[src/rtl/muxn_pkg.sv]
// Shared constants for the N-channel registered multiplexer.
// Select-mode encodings and the stall counter width.
package muxn_pkg;

  localparam logic MODE_DIRECT = 1'b0;
  localparam logic MODE_RR     = 1'b1;

  localparam int STALL_CNT_W = 16;

endpackage

[src/rtl/rr_pick.sv]
// Rotating-priority finder: first set request at or after ptr,
// wrapping modulo CHANNELS (correct for non-power-of-2 counts).
module rr_pick #(
  parameter  int CHANNELS = 4,
  localparam int SEL_W    = $clog2(CHANNELS)
) (
  input  logic [CHANNELS-1:0] reqs,
  input  logic [SEL_W-1:0]    ptr,
  output logic [SEL_W-1:0]    grant,
  output logic                grantValid
);

  int idx;

  // Walk farthest-to-nearest so the nearest request is written last.
  always_comb begin
    grant      = '0;
    grantValid = 1'b0;
    idx        = 0;
    for (int k = CHANNELS - 1; k >= 0; k--) begin
      idx = int'(ptr) + k;
      if (idx >= CHANNELS)
        idx = idx - CHANNELS;
      if (reqs[idx]) begin
        grant      = SEL_W'(idx);
        grantValid = 1'b1;
      end
    end
  end

endmodule

[src/rtl/muxn_reg.sv]
// N-channel W-bit mux with registered output, direct or round-robin select.
// Optional stall counter port when MUXN_REG_STALL_CNT_EN is defined.
module muxn_reg
  import muxn_pkg::*;
#(
  parameter  int WIDTH    = 32,
  parameter  int CHANNELS = 4,
  localparam int SEL_W    = $clog2(CHANNELS)
) (
  input  logic                      inClk,
  input  logic                      inRst,
  input  logic [CHANNELS*WIDTH-1:0] inData,
  input  logic [CHANNELS-1:0]       inValid,
  output logic [CHANNELS-1:0]       outAck,
  input  logic [SEL_W-1:0]          inSel,
  input  logic                      inMode,
  output logic [WIDTH-1:0]          outData,
  output logic                      outValid,
  input  logic                      inReady,
  output logic [SEL_W-1:0]          outSel
`ifdef MUXN_REG_STALL_CNT_EN
  ,output logic [STALL_CNT_W-1:0]   outStallCnt
`endif
);

  logic             load;
  logic             dirValid;
  logic             rrValid;
  logic             grantValid;
  logic [SEL_W-1:0] rrGrant;
  logic [SEL_W-1:0] grant;
  logic [SEL_W-1:0] rrPtr;
  logic [SEL_W-1:0] rrNext;
  logic [WIDTH-1:0] selData;

  assign load = !outValid || inReady;

  // Out-of-range selects count as no request.
  assign dirValid = ({1'b0, inSel} < (SEL_W + 1)'(CHANNELS))
                    && inValid[inSel];

  rr_pick #(
    .CHANNELS(CHANNELS)
  ) uPick (
    .reqs      (inValid),
    .ptr       (rrPtr),
    .grant     (rrGrant),
    .grantValid(rrValid)
  );

  always_comb begin
    grant      = inSel;
    grantValid = dirValid;
    if (inMode == MODE_RR) begin
      grant      = rrGrant;
      grantValid = rrValid;
    end
  end

  // Decoded select keeps unselected channels out of the output path.
  always_comb begin
    selData = '0;
    for (int i = 0; i < CHANNELS; i++)
      if (grant == SEL_W'(i))
        selData = inData[i*WIDTH +: WIDTH];
  end

  always_comb begin
    outAck = '0;
    for (int i = 0; i < CHANNELS; i++)
      outAck[i] = !inRst && load && grantValid
                  && (grant == SEL_W'(i));
  end

  assign rrNext = (grant == SEL_W'(CHANNELS - 1)) ? '0
                : grant + SEL_W'(1);

  always_ff @(posedge inClk) begin
    if (inRst) begin
      outData  <= '0;
      outValid <= 1'b0;
      outSel   <= '0;
      rrPtr    <= '0;
    end else if (load) begin
      if (grantValid) begin
        outData  <= selData;
        outSel   <= grant;
        outValid <= 1'b1;
        if (inMode == MODE_RR)
          rrPtr <= rrNext;
      end else begin
        outValid <= 1'b0;
      end
    end
  end

`ifdef MUXN_REG_STALL_CNT_EN
  always_ff @(posedge inClk) begin
    if (inRst)
      outStallCnt <= '0;
    else if (outValid && !inReady && (outStallCnt != '1))
      outStallCnt <= outStallCnt + 1'b1;
  end
`endif

endmodule

[config.mk]
export PLATFORM = asap7
export DESIGN_NAME = muxn_reg
export DESIGN_NICKNAME = d
export VERILOG_FILES = /design/src/rtl/muxn_pkg.sv /design/src/rtl/rr_pick.sv /design/src/rtl/muxn_reg.sv
export SDC_FILE = /design/constraint.sdc
export NUM_CORES = 1
export LEC_CHECK = 0
export ABC_AREA = 0
export ABC_CLOCK_PERIOD_IN_PS = 530
export BUFFER_PORTS_ARGS = -buffer_cell BUFx2_ASAP7_75t_R
export CORE_MARGIN = 2
export CORE_UTILIZATION = 45
export CORNER = WC
export DETAILED_ROUTE_END_ITERATION = 16
export PLACE_DENSITY_LB_ADDON = 0.2
export SYNTH_ARGS = -nofsm -noshare
export SYNTH_HDL_FRONTEND = slang
export SYNTH_SLANG_ARGS = --single-unit
[constraint.sdc]
# times in ps, capacitances in fF
create_clock -name inClk -period 530 [get_ports inClk]
set_input_delay 53 -clock inClk [delete_from_list [all_inputs] [get_ports inClk]]
set_output_delay 53 -clock inClk [all_outputs]
set_load 0.5 [all_outputs]
==> results.sh, run 1 <==
export IMPL_dieArea_um2=185
export IMPL_switching_power_uw=59.6
export IMPL_synth_top_area_share=0.259
export IMPL_syn_area_um2=41.6
export IMPL_cts_sinks=37
export IMPL_whs_ps=14.2
export IMPL_internal_power_uw=145
export IMPL_gp_congestion=0.571
export IMPL_endpoint_kind="output pin"
export IMPL_final_nets=678
export IMPL_layout_drive_gt1_share=0.685
export IMPL_grt_pass1_vias=3907
export IMPL_fmax_mhz=1940
export IMPL_slew_headroom=0.577
export IMPL_areaGrowthSynthToFinish_pct=38.3
export IMPL_detail_route_antenna_nets=0
export IMPL_syn_nets=499
export IMPL_die_x_um=13.6
export IMPL_wire_per_inst_um=2.14
export IMPL_cp_top_family="simple AND/OR/NAND/NOR gates"
export IMPL_grtUsageTotal=0.0817
export IMPL_drt_wl_total_um=1300
export IMPL_numPortBuffers=176
export IMPL_cts_tree="built"
export IMPL_diodes=0
export IMPL_avgSynthCellArea_um2=0.115
export IMPL_layout_min_cycle_time_ps=515
export IMPL_power_frac_comb=0.442
export IMPL_ys_seq_elements=37
export IMPL_synth_xor_area_frac=0.00386
export IMPL_stdcell_count=609
export IMPL_clkSlewWorstSetupHoldPaths_ps=48
export IMPL_multiInputGateArea_um2=27.1
export IMPL_clockPowerShare=0.167
export IMPL_die_h_um=13.6
export IMPL_fp_row_count=35
export IMPL_p_seq_frac=0.391
export IMPL_crit_chain="AND2x2 -> OR3x1 -> OA31x2 -> BUFx10 -> AND2x4 -> BUFx2"
export IMPL_setup_viol=0
export IMPL_required_ps=477
export IMPL_htree_num_levels=2
export IMPL_synth_comb_area_leader="compound AO/OA/AOI/OAI gates"
export IMPL_cp_max_fo=50
export IMPL_period_share=0.971
export IMPL_dpl_cell_count=591
export IMPL_synthSimpleGateAreaFrac=0.279
export IMPL_drt_first_pass_iters=5
export IMPL_finalHoldViolations=0
export IMPL_vias=3996
export IMPL_cpPeakStageDelay_ps=105
export IMPL_cap_violations=0
export IMPL_synthArstFlopShare=0
export IMPL_cts_inserted_buffers=5
export IMPL_fillers=518
export IMPL_peakVddDrop_mv=1.35
export IMPL_switching_share=0.290
export IMPL_synth_area_top_cells="DFFHQNx1 26%, AND2x2 20%, AO221x1 8.8%, OA21x2 8.3%, AO21x1 5.7%"
export IMPL_grt_max_degree=51
export IMPL_regArea_um2=10.8
export IMPL_synthAdderAreaFrac=0
export IMPL_hold_class="in -> reg"
export IMPL_worstSkewPairLatency_ps=75
export IMPL_synth_compound_area_share=0.351
export IMPL_final_common_cell="BUFx2"
export IMPL_start_util=0.460
export IMPL_yosysSeqAreaShare=0.259
export IMPL_grt_overflow_total=0
export IMPL_via_per_inst=6.56
export IMPL_ios=177
export IMPL_yosys_warnings=1
export IMPL_rsz0062_at_grt="yes"
export IMPL_synth_flop_cell="DFFHQNx1"
export IMPL_total_power_uw=205
export IMPL_dp_slack_ps=46.9
export IMPL_fin_util=0.636
export IMPL_power_density_mw_per_mm2=3570
export IMPL_critical_path_arrival_ps=462
export IMPL_worst_pin_slew_ps=135
export IMPL_leakagePower_nw=731
export IMPL_mostFrequentLayoutCells="196 x BUFx2, 94 x AND2x2, 40 x INVx1"
export IMPL_cts_root_buf="BUFx2"
export IMPL_status="complete, no violations"
export IMPL_crit_path_start_kind="register"
export IMPL_worst_setup_path_type="reg -> out"
export IMPL_synth_cell_types=31
export IMPL_yosysTopAreaCell="DFFHQNx1"
export IMPL_grt_pass1_wl_um=1930
export IMPL_clk_path_buf_depth=2
export IMPL_crit_buf_inv=2
export IMPL_report_final_slew_viol_count=0
export IMPL_core_region_area_um2=90.3
export IMPL_finClkSkew_ps=5.63
export IMPL_detail_route_drc_violations=0
export IMPL_netlist_instances=361
export IMPL_drtIter0Drc=91
export IMPL_worst_path_max_delay_cell="DFFHQNx1"
export IMPL_hpwl_um=1070
export IMPL_worst_slack_ps=15.3
metrics by stage:
step | TNS (ps) | cell area (µm²)
global placement | 0 | 55.1
finish | 0 | 57.5
CTS | 0 | 56.2
detailed placement | 0 | 55.1
floorplan | 0 | 41.6
global route | -6.03 | 57.5
what timing repair did:
item / in CTS / in global routing
setup buffers: 2 / 7
pin swaps: 1 / 6
hold buffers: 1 / 0
endpoints found under the setup margin: 4 / 4
gates cloned: 1 / 1
endpoints found under the hold margin: 1 / 0
gates resized for setup: 2 / 11
state kept, by name (all words and copies together), names as in the netlist:
signal    flops
outValid      1
outSel        2
rrPtr         2
outData      32
tightest hold or removal path, delay by kind of cell:
family	cells	cell delay, ps
buf+inv	1	18
simple gates	1	30
compound gates	1	16
layout make-up:
class                           count  area share
Clock buffer                        6     0.00989
Inverter                           41      0.0314
Multi-Input combinational cell    255       0.471
Sequential cell                    37       0.188
Tap cell                           70      0.0355
Timing Repair Buffer              200       0.264
per-layer routing:
metal  wire length [µm]  up-vias  part of all wire  GRT usage
M1                    -     1610                 -          -
M2                  407     1990              0.31      0.151
M3                  535      265              0.41      0.142
M4                  165      127              0.13     0.0483
M5                  192        2              0.15     0.0665
M6                    0        2                 0          0
M7                    0        -                 0          0
logic make-up (layout without fill, tap and decap cells):
family | Yosys count | in the layout
XOR/XNOR | 1 | 1
buffers and inverters | 71 | 247
flip-flops | 37 | 37
AND/OR/NAND/NOR | 130 | 130
AO/OA/AOI/OAI | 122 | 124
cell usage after synthesis, types with 2 or more instances:
| master | instances |
|---|---|
| NAND2x1 | 7 |
| BUFx6f | 4 |
| AO222x2 | 9 |
| NOR2x1 | 12 |
| BUFx2 | 20 |
| AOI21x1 | 3 |
| INVx1 | 40 |
| AND2x2 | 97 |
| OR3x1 | 2 |
| AO22x1 | 9 |
| NOR3x1 | 2 |
| BUFx3 | 3 |
| AO21x1 | 27 |
| OA21x2 | 34 |
| AO221x1 | 25 |
| DFFHQNx1 | 37 |
| OA211x2 | 12 |
| AND3x1 | 5 |
path summary, 6_finish.rpt:
kind                                              start                        to  slack (ps)  cells past startpoint
worst max-delay path              rrPtr[1]$_SDFFE_PP0P_                 outAck[1]          15                      6
worst max register to register    rrPtr[1]$_SDFFE_PP0P_  outData[29]$_SDFFE_PP0P_          35                      9
worst min register to register  outData[0]$_SDFFE_PP0P_   outData[0]$_SDFFE_PP0P_         104                      2
worst min-delay path                            inReady     outValid$_SDFFE_PP0P_          14                      3
power groups by stage:
stage                     Combinational [mW]  Sequential [mW]  Clock, mW
final                                 0.0907           0.0804     0.0343
after CTS                             0.0888           0.0804     0.0350
after floorplan                       0.0612           0.0829          0
after global routing                  0.0961           0.0808     0.0374
after detailed placement              0.0871           0.0834          0
after global placement                0.0863           0.0833          0
No activity file was read; power rests on OpenSTA's default activity.
==> run 2, diff against run 1 <==
GPL_TIMING_DRIVEN = 0   (was unset)
==> run 2 against run 1 <==
Register-to-register slack worse by 13 ps. Combinational power is 4.0% higher. Routed wire length is 2.7% higher. Clock power is 1% higher. Global-route usage is 0.33 points higher.
==> results.sh, run 2 (synthesis results as in run 1) <==
export IMPL_mostFrequentLayoutCells="215 x BUFx2, 97 x AND2x2, 40 x INVx1"
export IMPL_diodes=0
export IMPL_start_util=0.460
export IMPL_grt_pass1_wl_um=1980
export IMPL_required_ps=477
export IMPL_detail_route_drc_violations=0
export IMPL_min_to="outValid$_SDFFE_PP0P_"
export IMPL_worst_path_max_delay_cell="DFFHQNx1"
export IMPL_final_common_cell="BUFx2"
export IMPL_core_region_area_um2=90.3
export IMPL_clockPowerShare=0.166
export IMPL_report_final_slew_viol_count=0
export IMPL_hold_class="in -> reg"
export IMPL_final_nets=697
export IMPL_cts_sinks=37
export IMPL_crit_chain="AND2x2 -> AO21x1 -> AOI22x1 -> BUFx6f -> AND4x2 -> AND2x2 -> BUFx2"
export IMPL_drt_wl_total_um=1340
export IMPL_ios=177
export IMPL_internal_power_uw=146
export IMPL_setup_viol=0
export IMPL_crit_path_start_kind="register"
export IMPL_detail_route_antenna_nets=0
export IMPL_regToRegSetupSlack_ps=22
export IMPL_cap_violations=0
export IMPL_worstSkewPairLatency_ps=79
export IMPL_dieArea_um2=185
export IMPL_crit_buf_inv=2
export IMPL_fin_setup_tns_ps=0
export IMPL_layout_min_cycle_time_ps=510
export IMPL_gp_congestion=0.584
export IMPL_grt_overflow_total=0
export IMPL_largestRegisters="outData x32, outSel x2, rrPtr x2"
export IMPL_reg2reg_from="rrPtr[1]$_SDFFE_PP0P_"
export IMPL_grt_pass1_vias=3994
export IMPL_worst_path_most_repeated_cell="AND2x2"
export IMPL_min_from="inRst"
export IMPL_cp_max_fo=5
export IMPL_finClkSkew_ps=6.18
export IMPL_cpPeakStageDelay_ps=109
export IMPL_switching_share=0.299
export IMPL_worstSetupStartpoint="rrPtr[1]$_SDFFE_PP0P_"
export IMPL_grt_max_degree=15
export IMPL_cp_top_family="simple AND/OR/NAND/NOR gates"
export IMPL_wire_per_inst_um=2.12
export IMPL_slew_headroom=0.692
export IMPL_drtIter0Drc=130
export IMPL_finalHoldViolations=0
export IMPL_cts_tree="built"
export IMPL_cts_inserted_buffers=5
export IMPL_worst_hold_path_num_cells=3
export IMPL_vias=4068
export IMPL_period_share=0.963
export IMPL_leakagePower_nw=740
export IMPL_die_h_um=13.6
export IMPL_layout_drive_gt1_share=0.698
export IMPL_areaGrowthSynthToFinish_pct=40.7
export IMPL_largest_reg_flops=32
export IMPL_critical_path_arrival_ps=457
export IMPL_fp_row_count=35
export IMPL_peakVddDrop_mv=1.32
export IMPL_r2r_worst_path_cells=8
export IMPL_worst_pin_slew_ps=98.4
export IMPL_via_per_inst=6.46
export IMPL_htree_num_levels=2
export IMPL_switching_power_uw=62.5
export IMPL_clk_path_buf_depth=2
export IMPL_r2r_end="outData[31]$_SDFFE_PP0P_"
export IMPL_power_frac_comb=0.450
export IMPL_total_power_uw=209
export IMPL_fillers=571
export IMPL_fmax_mhz=1960
export IMPL_worst_setup_path_type="reg -> out"
export IMPL_hpwl_um=1130
export IMPL_grtUsageTotal=0.0849
export IMPL_whs_ps=8.37
export IMPL_endpoint_kind="output pin"
export IMPL_p_seq_frac=0.384
export IMPL_clkSlewWorstSetupHoldPaths_ps=54
export IMPL_max_flop_register="outData"
export IMPL_status="complete, no violations"
export IMPL_drt_first_pass_iters=4
export IMPL_rsz0062_at_grt="no"
export IMPL_die_x_um=13.6
export IMPL_power_density_mw_per_mm2=3580
export IMPL_cts_root_buf="BUFx2"
export IMPL_numPortBuffers=176
==> run 2: changes by cell type in the layout (fill, tap and decap cells not counted), moves of 2 or more <==
cell,before,now
BUFx10,2,0
BUFx2,196,215
BUFx4f,0,2
BUFx6f,3,6
AND2x4,3,0
AO31x2,3,1
AND2x2,94,97
==> run 2: per-stage QoR <==
stage | utilization | setup WS (ps) | std cells | area (µm²)
6_report | 0.648 | 19.8 | 630 | 58.5
5_1_grt | 0.648 | 0.493 | 630 | 58.5
4_1_cts | 0.643 | 0.842 | 623 | 58.1
3_5_place_dp | 0.625 | 17.9 | 607 | 56.5
3_3_place_gp | 0.625 | 19.1 | 607 | 56.5
2_1_floorplan | - | 66.8 | 361 | 41.6
==> run 2: worst register-to-register path: stages, from the launching register on <==
cell,delay [ps]
DFFHQNx1,109
BUFx3,44
AND2x2,35
OR3x1,50
OR3x2,76
BUFx6f,41
AO222x2,61
OA211x2,54
OA21x2,38
==> run 2: worst max path at each step <==
stage | slack (ps) | to | cells after the start
6_report | 20 | outAck[1] | 7
4_1_cts | 0.8 | outAck[0] | 8
5_1_grt | 0.5 | outAck[3] | 7
3_3_place_gp | 19 | outAck[2] | 9
2_1_floorplan | 67 | outData[31]$_SDFFE_PP0P_ | 7
3_5_place_dp | 18 | outAck[2] | 9
==> run 2: timing repair <==
| action | CTS | global route |
|---|---|---|
| hold endpoints to repair | 1 | 0 |
| setup buffers | 9 | 9 |
| gates resized for setup | 12 | 1 |
| pin swaps | 6 | 4 |
| setup endpoints to repair | 4 | 4 |
| hold buffers | 1 | 0 |
==> run 2: layer usage <==
metal	routed length, µm	GRT usage	vias to the layer above	share of wire
M7	0	0	-	0
M5	207	0.0721	4	0.15
M4	174	0.0489	120	0.13
M2	432	0.162	2012	0.32
M3	521	0.143	284	0.39
M1	-	-	1644	-
M6	0	0	4	0
==> run 2: cell type report <==
type / count / area [µm²] / area share
Multi-Input combinational cell: 253 / 26.6 / 0.454
Timing Repair Buffer: 195 / 14.2 / 0.243
Inverter: 41 / 1.81 / 0.0309
Tap cell: 70 / 2.04 / 0.0349
Buffer: 26 / 2.45 / 0.0419
Clock buffer: 7 / 0.554 / 0.00947
Sequential cell: 37 / 10.8 / 0.184
Clock inverter: 1 / 0.0729 / 0.00125
==> run 2: power by group through the flow <==
stage	logic [mW]	clock network [mW]	registers, mW
floorplan	0.0612	0	0.0829
global placement	0.0901	0	0.0833
detailed placement	0.0911	0	0.0833
CTS	0.0938	0.0350	0.0804
global route	0.0995	0.0370	0.0808
finish	0.0943	0.0347	0.0803
